===== src/rtl/dca_matrix_lsu_rdata_packer.sv =====
// Packs AXI R-channel beats into full tensor rows, one read burst per row,
// with a one-row skid buffer behind the output register.
module dca_matrix_lsu_rdata_packer #(
    parameter int BW_AXI_DATA   = 32,
    parameter int BW_TENSOR_ROW = 128,
    parameter int BW_NUM_ROW    = 8
) (
    input  logic                     clk,
    input  logic                     rstnn,
    input  logic                     clear,
    input  logic                     cmd_valid,
    output logic                     cmd_ready,
    input  logic [BW_NUM_ROW-1:0]    cmd_num_row,
    input  logic                     rvalid,
    output logic                     rready,
    input  logic [BW_AXI_DATA-1:0]   rdata,
    input  logic [1:0]               rresp,
    input  logic                     rlast,
    output logic                     row_valid,
    input  logic                     row_ready,
    output logic [BW_TENSOR_ROW-1:0] row_data,
    output logic                     row_last,
    output logic                     done,
    output logic                     busy,
    output logic                     error
);

    localparam int BEATS   = BW_TENSOR_ROW / BW_AXI_DATA;
    localparam int BW_BEAT = (BEATS > 1) ? $clog2(BEATS) : 1;
    localparam logic [BW_BEAT-1:0]    LAST_BEAT = BW_BEAT'(BEATS - 1);
    localparam logic [BW_NUM_ROW-1:0] ONE_ROW   = BW_NUM_ROW'(1);

    typedef enum logic {
        ST_IDLE,
        ST_COLLECT
    } state_t;

    state_t                   state_q, state_d;
    logic [BW_NUM_ROW-1:0]    rows_left_q, rows_left_d;
    logic [BW_BEAT-1:0]       beat_cnt_q, beat_cnt_d;
    logic [BW_TENSOR_ROW-1:0] asm_q, asm_d;
    logic                     buf_full_q, buf_full_d;
    logic                     buf_last_q, buf_last_d;
    logic [BW_TENSOR_ROW-1:0] out_data_q, out_data_d;
    logic                     out_valid_q, out_valid_d;
    logic                     out_last_q, out_last_d;
    logic                     done_q, done_d;
    logic                     error_q, error_d;

    logic                     cmd_fire;
    logic                     beat_fire;
    logic                     row_fire;
    logic                     out_free;
    logic                     final_beat;
    logic                     last_row;
    logic [BW_TENSOR_ROW-1:0] assembled;

    assign cmd_ready  = (state_q == ST_IDLE);
    assign rready     = (state_q == ST_COLLECT) && !buf_full_q;
    assign cmd_fire   = cmd_valid && cmd_ready;
    assign beat_fire  = rvalid && rready;
    assign row_fire   = out_valid_q && row_ready;
    assign out_free   = !out_valid_q || row_ready;
    assign final_beat = (beat_cnt_q == LAST_BEAT);
    assign last_row   = (rows_left_q == ONE_ROW);

    // Current buffer contents with the incoming beat merged at its slot.
    always_comb begin
        assembled = asm_q;
        for (int b = 0; b < BEATS; b++) begin
            if (beat_cnt_q == BW_BEAT'(b)) begin
                assembled[b*BW_AXI_DATA +: BW_AXI_DATA] = rdata;
            end
        end
    end

    always_comb begin
        state_d     = state_q;
        rows_left_d = rows_left_q;
        beat_cnt_d  = beat_cnt_q;
        asm_d       = asm_q;
        buf_full_d  = buf_full_q;
        buf_last_d  = buf_last_q;
        out_data_d  = out_data_q;
        out_valid_d = out_valid_q;
        out_last_d  = out_last_q;
        error_d     = error_q;
        done_d      = row_fire && out_last_q;

        if (row_fire) begin
            out_valid_d = 1'b0;
        end

        case (state_q)
            ST_IDLE: begin
                if (cmd_fire) begin
                    rows_left_d = cmd_num_row;
                    beat_cnt_d  = '0;
                    if (cmd_num_row == '0) begin
                        done_d = 1'b1;
                    end else begin
                        state_d = ST_COLLECT;
                    end
                end
            end
            ST_COLLECT: begin
                if (beat_fire) begin
                    asm_d = assembled;
                    // rlast is only cross-checked; beat_cnt alone decides the row boundary.
                    if ((rresp != 2'b00) || (rlast != final_beat)) begin
                        error_d = 1'b1;
                    end
                    if (final_beat) begin
                        beat_cnt_d  = '0;
                        rows_left_d = rows_left_q - ONE_ROW;
                        if (last_row) begin
                            state_d = ST_IDLE;
                        end
                        if (out_free) begin
                            out_data_d  = assembled;
                            out_valid_d = 1'b1;
                            out_last_d  = last_row;
                        end else begin
                            buf_full_d = 1'b1;
                            buf_last_d = last_row;
                        end
                    end else begin
                        beat_cnt_d = beat_cnt_q + BW_BEAT'(1);
                    end
                end
            end
            default: state_d = ST_IDLE;
        endcase

        // rready is low while the buffer is full, so this never races a final beat.
        if (buf_full_q && out_free) begin
            out_data_d  = asm_q;
            out_valid_d = 1'b1;
            out_last_d  = buf_last_q;
            buf_full_d  = 1'b0;
        end
    end

    always_ff @(posedge clk) begin
        if (!rstnn || clear) begin
            state_q     <= ST_IDLE;
            rows_left_q <= '0;
            beat_cnt_q  <= '0;
            asm_q       <= '0;
            buf_full_q  <= 1'b0;
            buf_last_q  <= 1'b0;
            out_data_q  <= '0;
            out_valid_q <= 1'b0;
            out_last_q  <= 1'b0;
            done_q      <= 1'b0;
            error_q     <= 1'b0;
        end else begin
            state_q     <= state_d;
            rows_left_q <= rows_left_d;
            beat_cnt_q  <= beat_cnt_d;
            asm_q       <= asm_d;
            buf_full_q  <= buf_full_d;
            buf_last_q  <= buf_last_d;
            out_data_q  <= out_data_d;
            out_valid_q <= out_valid_d;
            out_last_q  <= out_last_d;
            done_q      <= done_d;
            error_q     <= error_d;
        end
    end

    assign row_valid = out_valid_q;
    assign row_data  = out_data_q;
    assign row_last  = out_last_q;
    assign done      = done_q;
    assign error     = error_q;
    assign busy      = (state_q != ST_IDLE) || buf_full_q || out_valid_q;

endmodule

===== config.mk =====
export PLATFORM = asap7
export DESIGN_NAME = dca_matrix_lsu_rdata_packer
export DESIGN_NICKNAME = d
export VERILOG_FILES = /design/src/rtl/dca_matrix_lsu_rdata_packer.sv
export SDC_FILE = /design/constraint.sdc
export NUM_CORES = 1
export LEC_CHECK = 0
export CAP_MARGIN = 20
export CORE_ASPECT_RATIO = 0.6
export CORE_UTILIZATION = 57
export CORNER = TC
export DETAILED_ROUTE_END_ITERATION = 7
export DONT_BUFFER_PORTS = 1
export GPL_ROUTABILITY_DRIVEN = 0
export HOLD_SLACK_MARGIN = 5.0
export PLACE_DENSITY = 0.78
export REMOVE_ABC_BUFFERS = 1
export SYNTH_ARGS = -nofsm -noshare
export SYNTH_HDL_FRONTEND = slang
export SYNTH_SLANG_ARGS = --single-unit

===== constraint.sdc =====
# times in ps, capacitances in fF
create_clock -name clk -period 240 [get_ports clk]
set_input_delay 12 -clock clk [delete_from_list [all_inputs] [get_ports clk]]
set_output_delay 12 -clock clk [all_outputs]
set_load 10 [all_outputs]

==> results of run 1 <==
## sequential cells by signal, summed over array words and instances, names as in the netlist, 2 cells and up
signal,flops
beat_cnt_q,2
asm_q,128
rows_left_q,8
row_data,128
## what timing repair did
| item | 4_1_cts | 5_1_grt |
|---|---|---|
| pin swaps | 7 | 19 |
| gates cloned | 10 | 8 |
| hold endpoints to repair | 273 | 0 |
| gates resized for setup | 59 | 31 |
| setup buffers | 15 | 16 |
| endpoints found under the setup margin | 269 | 272 |
| hold buffers | 175 | 0 |
## tightest hold or removal path, cell delays in order
cell and delay, ps:
BUFx2 15, BUFx2 18, NAND2x1 15, BUFx6f 25, AOI211x1 13
## power groups by stage
stage / Sequential, mW / Clock [mW] / Combinational, mW
6_report: 1.36 / 0.931 / 0.161
5_1_grt: 1.35 / 0.968 / 0.167
4_1_cts: 1.36 / 0.931 / 0.157
3_5_place_dp: 1.41 / 0 / 0.0827
3_3_place_gp: 1.41 / 0 / 0.0820
2_1_floorplan: 1.41 / 0 / 0.0593
## logic make-up after synthesis
| group | after synthesis |
|---|---|
| XOR/XNOR | 2 |
| AO/OA/AOI/OAI | 425 |
| AND/OR/NAND/NOR | 337 |
| flip-flops | 273 |
| buffers and inverters | 296 |
## stage by stage
stage | setup TNS (ps) | hold slack, ps
finish | -7665 | 6.62
global route | -8805 | 5.47
CTS | -5601 | 5.18
detailed placement | -5996 | 32.2
global placement | -5105 | 32.1
floorplan | -86048 | 31.1
## area by class of cell
cell class / count / area (um2)
fillers: 1480 / 104
multi-input cells: 764 / 84.6
flip-flops and latches: 273 / 79.6
repair buffers: 336 / 34.1
inverters: 145 / 6.34
clock buffers: 22 / 5.42
well taps: 102 / 2.97
clock inverters: 2 / 0.394
## worst max path at each step
stage,from,endpoint,slack (ps),depth (start not counted)
2_1_floorplan,state_q,row_data[100],-446,5
3_3_place_gp,beat_cnt_q[1],asm_q[104],-32,5
3_5_place_dp,beat_cnt_q[1],asm_q[112],-37,5
4_1_cts,beat_cnt_q[1],row_data[110],-30,7
5_1_grt,beat_cnt_q[1],row_data[75],-48,7
6_report,beat_cnt_q[1],row_data[69],-44,7
## Yosys cell counts (all sizes together), types with 2 or more instances
cell	count	area (um2)
OA211	262	30.6
NOR2	4	0.467
AOI211	97	17.0
AO32	2	0.233
XNOR2	2	0.321
OAI21	4	0.467
AND4	7	0.714
AO21	42	3.67
OR5	3	0.350
OR4	4	0.408
OR3	5	0.437
OR2	34	2.97
AND2	8	0.700
DFFHQN	273	79.6
NAND2	262	22.9
BUF	151	12.8
AOI21	5	0.583
OA21	9	0.919
INV	145	6.34
AND3	9	0.787
## layer usage
layer	global-route usage	up-vias	wire length (um)
M3	0.238	1076	1960
M7	0	-	0
M1	-	4953	-
M4	0.0282	156	527
M5	0.0215	0	131
M6	0	0	0
M2	0.311	7273	1660
==> results.py, run 1 <==
metrics = {
    "grt": {
        "overflow": 0,
        "first_global_vias": 12000,
        "grt_max_degree": 81,
        "grt_usage": 0.123,
        "grt_first_pass_wirelength_um": 6430,
    },
    "power": {
        "powerDensity_nw_per_um2": 11500,
        "power_leakage_nw": 230,
        "swShare": 0.226,
        "ir_drop_v": 0.00551,
        "p_clk_frac": 0.380,
        "p_sw_uw": 552,
        "p_int_mw": 1.90,
        "p_seq_frac": 0.554,
        "total_power_mw": 2.45,
        "combPwrFrac": 0.066,
    },
    "cts": {
        "clk_pin_slew_worst_paths_ps": 19,
        "cts_made_buffers": 15,
        "clk_latency_ps": 84,
        "clockBufferDepth": 3,
        "h-tree-depth": 1,
        "cts_tree": "done",
        "root_buffer": "BUFx8",
        "cts.sinks": 273,
    },
    "critical_path": {
        "arrival_ps": 347,
        "critPathBufInv": 2,
        "crit_family": "compound AO/OA/AOI/OAI gates",
        "cp_slowest_cell": "DFFHQNx1",
        "critPathKind": "reg2reg",
        "reg2reg_slack_ps": -44,
        "startpoint_type": "flip-flop",
        "worst_setup_path_end_kind": "flip-flop",
        "worstReg2RegEnd": "row_data[69]",
        "slowest_delay_ps": 72,
        "reg2reg_depth": 7,
        "critPathMaxFanout": 19,
        "crit_chain": "NOR2x2, AO31x2, OA21x2, BUFx6f, BUFx12f, OA211x2, AOI211x1",
        "worstReg2RegStart": "beat_cnt_q[1]",
        "required_ps": 303,
    },
    "drt": {
        "firstDrtPassIters": 4,
        "vias": 13500,
        "wirelength_um": 4280,
        "remaining_drc_errors": 0,
        "vias_per_cell": 8.19,
        "postRouteAntennaNets": 0,
        "wire_per_inst_um": 2.60,
        "drt-initial-drc-count": 349,
    },
    "yosys": {
        "ys_seq_elements": 273,
        "synth_simple_gate_area_frac": 0.163,
        "async_flop_share": 0,
        "synth_comb_area_leader": "compound AO/OA/AOI/OAI gates",
        "synth.distinct_cells": 30,
        "synthXorXnorAreaFrac": 0.00175,
        "synth_area_um2": 183,
        "synth_compound_area_frac": 0.295,
        "yosysSeqAreaShare": 0.435,
        "syn_inst": 1333,
        "synth_adder_area_share": 0,
        "ys.warnings.count": 1,
        "ys.flop_type": "DFFHQNx1",
        "avgSynthCellArea_um2": 0.137,
    },
    "finish": {
        "layout-drive-gt1-share": 0.444,
        "layout_common_cells": "273 x DFFHQNx1, 262 x OA211x2, 257 x NAND2x1, 177 x BUFx2, 145 x INVx1",
        "n_antenna_cell": 0,
        "area_growth_syn_to_layout_pct": 16.7,
        "fin_cells": 1644,
        "final_area_um2": 214,
        "fin_nets": 1584,
        "layout_commonest_cell": "DFFHQNx1",
        "final_core_util": 0.672,
    },
    "placement": {
        "dp_hpwl_um": 2450,
        "postPlaceCellArea_um2": 186,
        "place_ws_ps": -36.6,
        "io_buffers": 0,
        "placedCellCount": 1396,
    },
    "sta": {
        "drv_slew": 0,
        "grt_setup_unrepaired": "true",
        "period_share": 1.18,
        "fmax_mhz": 3520,
        "slew-limit-headroom": 0.561,
        "fin_ws_ps": -44.0,
        "finalHoldViolCount": 0,
        "min_period_ps": 284,
        "finalSetupViolCount": 271,
        "fin_skew_ps": 8.23,
        "worst_slew_pin_slew_ps": 140,
    },
    "worst_hold_path": {
        "hold_end": "row_data[21]",
        "hold_path.startpoint": "rstnn",
        "whs_path_depth": 5,
        "hold_path.class": "in2reg",
    },
    "floorplan": {
        "coreArea_um2": 318,
        "fp.dieW_um": 25.1,
        "dieArea_um2": 399,
        "rows": 51,
        "io_pins": 184,
        "initial_utilization": 0.576,
        "die_h_um": 15.9,
    },
    "job": {
        "cap_violations": 0,
    },
    "status": {
        "violations": "negative setup slack",
        "status": "complete, but fails checks",
    },
}
(Power assumes the default switching activity.)
==> run 2: changes to the inputs <==
CORE_UTILIZATION = 65   (was 57)
HOLD_SLACK_MARGIN = default   (was 5.0)
PLACE_DENSITY = 0.84   (was 0.78)
TNS_END_PERCENT = 20   (was default)
clock period = 355 ps   (was 240 ps; I/O delays follow)
==> run 2 against run 1 <==
The run now ends clean. Power shrank 32%. Count of clock-buffer cells in the layout is 1 lower. Fmax down 15%. Worst hold slack got worse by 2.7 ps. Critical path depth is the same. Utilization rose by 3.8 points. Critical endpoint is now asm_q[33]. Largest cell class unchanged.
==> results.py, run 2 (synthesis gave the netlist of run 1 again) <==
metrics = {
    "floorplan": {
        "initial_utilization": 0.668,
        "dieArea_um2": 355,
        "fp.dieW_um": 23.7,
        "die_h_um": 15.0,
        "rows": 47,
        "coreArea_um2": 274,
        "io_pins": 184,
    },
    "worst_hold_path": {
        "hold_path.class": "in2reg",
        "hold_path.startpoint": "rdata[29]",
        "whs_path_depth": 5,
        "hold_end": "row_data[29]",
    },
    "cts": {
        "clk_pin_slew_worst_paths_ps": 24,
        "cts_tree": "done",
        "cts_setup_buffers": 0,
        "cts_made_buffers": 15,
        "cts.sinks": 273,
        "h-tree-depth": 1,
        "clk_latency_ps": 84,
        "root_buffer": "BUFx8",
        "clockBufferDepth": 3,
    },
    "critical_path": {
        "worst_setup_path_end_kind": "flip-flop",
        "crit_chain": "INVx1, AND4x1, NAND2x1, BUFx6f, NAND2x1, OA211x2, BUFx2",
        "reg2reg_depth": 7,
        "reg2reg_slack_ps": 21,
        "required_ps": 427,
        "cp_slowest_cell": "DFFHQNx1",
        "critPathBufInv": 3,
        "arrival_ps": 406,
        "critPathMostFrequentCell": "NAND2x1",
        "critPathKind": "reg2reg",
        "worstReg2RegStart": "state_q",
        "crit_family": "buffers and inverters",
        "startpoint_type": "flip-flop",
        "critPathMaxFanout": 65,
        "slowest_delay_ps": 65,
        "worstReg2RegEnd": "asm_q[33]",
    },
    "power": {
        "ir_drop_v": 0.00734,
        "power_leakage_nw": 184,
        "p_int_mw": 1.29,
        "combPwrFrac": 0.055,
        "powerDensity_nw_per_um2": 8540,
        "total_power_mw": 1.66,
        "p_seq_frac": 0.551,
        "p_sw_uw": 376,
        "p_clk_frac": 0.394,
        "swShare": 0.226,
    },
    "finish": {
        "layout-drive-gt1-share": 0.383,
        "final_area_um2": 195,
        "n_antenna_cell": 0,
        "area_growth_syn_to_layout_pct": 6.38,
        "fin_cells": 1495,
        "fill_cells": 1232,
        "layout_commonest_cell": "DFFHQNx1",
        "layout_common_cells": "273 x DFFHQNx1, 262 x NAND2x1, 262 x OA211x2, 170 x BUFx2, 145 x INVx1",
        "fin_nets": 1444,
    },
    "job": {
        "cap_violations": 0,
    },
    "status": {
        "status": "completed",
    },
    "sta": {
        "finalSetupViolCount": 0,
        "grt_setup_unrepaired": "false",
        "finalHoldViolCount": 0,
        "drv_slew": 0,
        "setup_tns_ps": 0,
        "period_share": 0.941,
        "fin_skew_ps": 8.77,
        "worst_slew_pin_slew_ps": 140,
        "fmax_mhz": 2990,
        "slew-limit-headroom": 0.563,
        "min_period_ps": 334,
    },
    "drt": {
        "wire_per_inst_um": 2.56,
        "wirelength_um": 3830,
        "postRouteAntennaNets": 0,
        "vias": 12800,
        "remaining_drc_errors": 0,
        "vias_per_cell": 8.53,
        "firstDrtPassIters": 4,
        "drt-initial-drc-count": 375,
    },
    "grt": {
        "first_global_vias": 11400,
        "overflow": 0,
        "grt_usage": 0.127,
        "grt_first_pass_wirelength_um": 5990,
        "grt_max_degree": 73,
    },
    "placement": {
        "dp_hpwl_um": 2150,
        "io_buffers": 0,
        "postPlaceCellArea_um2": 176,
        "placedCellCount": 1304,
    },
}
-- run 2: cell types whose count changed in the layout (fill, tap and decap cells not counted), sizes merged --
| cell | previous run | this run |
|---|---|---|
| BUF | 358 | 217 |
-- run 2: area by class of cell --
cell class / count / area [um2] / share of cell area
flip-flops and latches: 273 / 79.6 / 0.409
well taps: 94 / 2.74 / 0.0141
multi-input cells: 764 / 84.3 / 0.433
clock buffers: 21 / 5.57 / 0.0286
clock inverters: 2 / 0.510 / 0.00262
repair buffers: 196 / 15.7 / 0.0806
inverters: 145 / 6.34 / 0.0326
-- run 2: power by group through the flow --
stage	sequential [mW]	clock, mW	combinational [mW]
final	0.916	0.655	0.0918
after global routing	0.915	0.678	0.0956
after CTS	0.919	0.654	0.0900
after detailed placement	0.950	0	0.0497
after global placement	0.950	0	0.0493
after floorplan	0.951	0	0.0401
-- run 2: timing repair --
item                                    in CTS  in global routing
endpoints found under the setup margin       0                 27
hold buffers                               167                  1
gates resized for setup                      0                  0
hold endpoints to repair                   273                  1
-- run 2: metrics by stage --
stage | util | hold WS [ps] | setup slack (ps)
2_1_floorplan | - | 36.9 | -331
3_3_place_gp | 0.644 | 37.6 | 48.9
3_5_place_dp | 0.644 | 37.7 | 44.6
4_1_cts | 0.710 | 1.16 | 36.9
5_1_grt | 0.710 | 1.08 | 15.2
6_report | 0.710 | 3.89 | 20.9
-- run 2: worst max-delay path by stage --
stage | from | end | depth (start not counted)
after floorplan | state_q | row_data[100] | 5
after global placement | state_q | row_data[35] | 6
after detailed placement | state_q | row_data[42] | 6
after CTS | beat_cnt_q[1] | rows_left_q[0] | 6
after global routing | state_q | asm_q[33] | 7
final | state_q | asm_q[33] | 7
-- run 2: worst min-delay path, stage by stage --
cell,delay [ps]
BUFx2,15
BUFx2,24
NAND2x1,14
OA211x2,24
AOI211x1,9
-- run 2: routing by layer --
layer  wire length, um  track usage  vias up
M7                   0            0        -
M6                   4            0        0
M5                 117       0.0203        2
M4                 491       0.0351      150
M3                1800        0.249      975
M2                1420        0.313     6956
M1                   -            -     4672
==> run 3: changes to the inputs <==
HOLD_SLACK_MARGIN = 5.0   (was default)
SKIP_LAST_GASP = 1   (was default)
==> run 3 against run 2 <==
Final cell count grew 0.54%. Worst hold slack improved by 0.096 ps. First-iteration DRC count grew 17%. Largest cell class unchanged. Highest routed layer is now M5.
==> results.py, run 3 (synthesis gave the netlist of run 1 again) <==
metrics = {
    "finish": {
        "fin_nets": 1452,
        "layout_commonest_cell": "DFFHQNx1",
        "area_growth_syn_to_layout_pct": 6.70,
        "final_core_util": 0.713,
        "layout_common_cells": "273 x DFFHQNx1, 262 x NAND2x1, 262 x OA211x2, 178 x BUFx2, 145 x INVx1",
        "n_antenna_cell": 0,
        "layout-drive-gt1-share": 0.387,
        "fill_cells": 1215,
    },
    "drt": {
        "wire_per_inst_um": 2.56,
        "postRouteAntennaNets": 0,
        "vias": 12800,
        "firstDrtPassIters": 4,
        "vias_per_cell": 8.53,
        "drt-initial-drc-count": 439,
        "remaining_drc_errors": 0,
        "wirelength_um": 3850,
    },
    "grt": {
        "grt_max_degree": 73,
        "overflow": 0,
        "grt_first_pass_wirelength_um": 6020,
        "grt_usage": 0.128,
        "first_global_vias": 11500,
    },
    "sta": {
        "finalSetupViolCount": 0,
        "worst_slew_pin_slew_ps": 142,
        "period_share": 0.949,
        "fin_skew_ps": 8.31,
        "slew-limit-headroom": 0.556,
        "grt_setup_unrepaired": "false",
        "min_period_ps": 337,
        "finalHoldViolCount": 0,
        "drv_slew": 0,
        "fmax_mhz": 2970,
    },
    "placement": {
        "io_buffers": 0,
        "dp_hpwl_um": 2150,
    },
    "floorplan": {
        "io_pins": 184,
        "coreArea_um2": 274,
        "initial_utilization": 0.668,
        "fp.dieW_um": 23.7,
        "rows": 47,
        "dieArea_um2": 355,
        "die_h_um": 15.0,
    },
    "status": {
        "status": "completed",
    },
    "cts": {
        "cts-resized-gates": 0,
        "h-tree-depth": 1,
        "clk_latency_ps": 83,
        "clockBufferDepth": 3,
        "cts_made_buffers": 15,
        "cts_tree": "done",
        "cts.sinks": 273,
        "root_buffer": "BUFx8",
        "clk_pin_slew_worst_paths_ps": 24,
    },
    "worst_hold_path": {
        "hold_path.startpoint": "rdata[29]",
        "hold_end": "row_data[29]",
        "whs_path_depth": 5,
        "hold_path.class": "in2reg",
    },
    "critical_path": {
        "critPathKind": "reg2reg",
        "required_ps": 427,
        "startpoint_type": "flip-flop",
        "reg2reg_slack_ps": 18,
        "worst_setup_path_end_kind": "flip-flop",
        "worstReg2RegEnd": "asm_q[33]",
        "arrival_ps": 409,
        "critPathMaxFanout": 65,
        "worstReg2RegStart": "state_q",
        "cp-startpoint": "state_q",
        "reg2reg_depth": 7,
    },
    "power": {
        "ir_drop_v": 0.00737,
        "total_power_mw": 1.66,
        "powerDensity_nw_per_um2": 8520,
        "power_leakage_nw": 184,
    },
    "job": {
        "cap_violations": 0,
    },
}
## run 3: cell types whose count changed in the layout (fill, tap and decap cells not counted)
cell	before	now
BUFx2	170	178
## run 3: power breakdown
group          internal [mW]  switching, mW  leakage (nW)  total, mW
clock network          0.337          0.317          9.12      0.654
registers              0.913        0.00294          59.7      0.916
logic                 0.0370         0.0562           116     0.0933
total                   1.29          0.376           184       1.66
## run 3: layout make-up
type / count / area [um2] / share of cell area
Sequential cell: 273 / 79.6 / 0.408
Clock inverter: 2 / 0.510 / 0.00261
Tap cell: 94 / 2.74 / 0.0140
Inverter: 145 / 6.34 / 0.0325
Clock buffer: 21 / 5.57 / 0.0285
Multi-Input combinational cell: 764 / 84.3 / 0.431
Timing Repair Buffer: 204 / 16.3 / 0.0833
## run 3: worst max-delay path, cell delays in order, from the launching register on
cell and delay (ps):
DFFHQNx1 65, INVx1 50, AND4x1 48, NAND2x1 13, BUFx6f 41, NAND2x1 29, OA211x2 32, BUFx2 19
## run 3: stage by stage
stage / setup TNS [ps] / setup slack (ps) / hold WS (ps) / instance area, um2 / std cells
after floorplan: -54943 / -331 / 36.9 / 170 / 1182
after global placement: 0 / 48.9 / 37.6 / 176 / 1304
after detailed placement: 0 / 44.6 / 37.7 / 176 / 1304
after CTS: 0 / 36.9 / 5.19 / 195 / 1501
after global routing: 0 / 14.3 / 5.74 / 195 / 1503
final: 0 / 18.2 / 3.99 / 195 / 1503
## run 3: worst max path at each step
| stage | slack [ps] | endpoint |
|---|---|---|
| global placement | 49 | row_data[35] |
| floorplan | -331 | row_data[100] |
| detailed placement | 45 | row_data[42] |
| global route | 14 | asm_q[33] |
| CTS | 37 | rows_left_q[0] |
| finish | 18 | asm_q[33] |
## run 3: routing by layer
metal	vias up	track usage	wire, um
M7	-	0	0
M6	0	0	0
M5	0	0.0243	136
M4	161	0.0349	487
M3	1002	0.250	1800
M2	6964	0.313	1430
M1	4688	-	-
## run 3: timing repair
| item | CTS | global route |
|---|---|---|
| setup buffers | 0 | 0 |
| setup endpoints to repair | 0 | 27 |
| endpoints found under the hold margin | 273 | 4 |
| hold buffers | 174 | 2 |
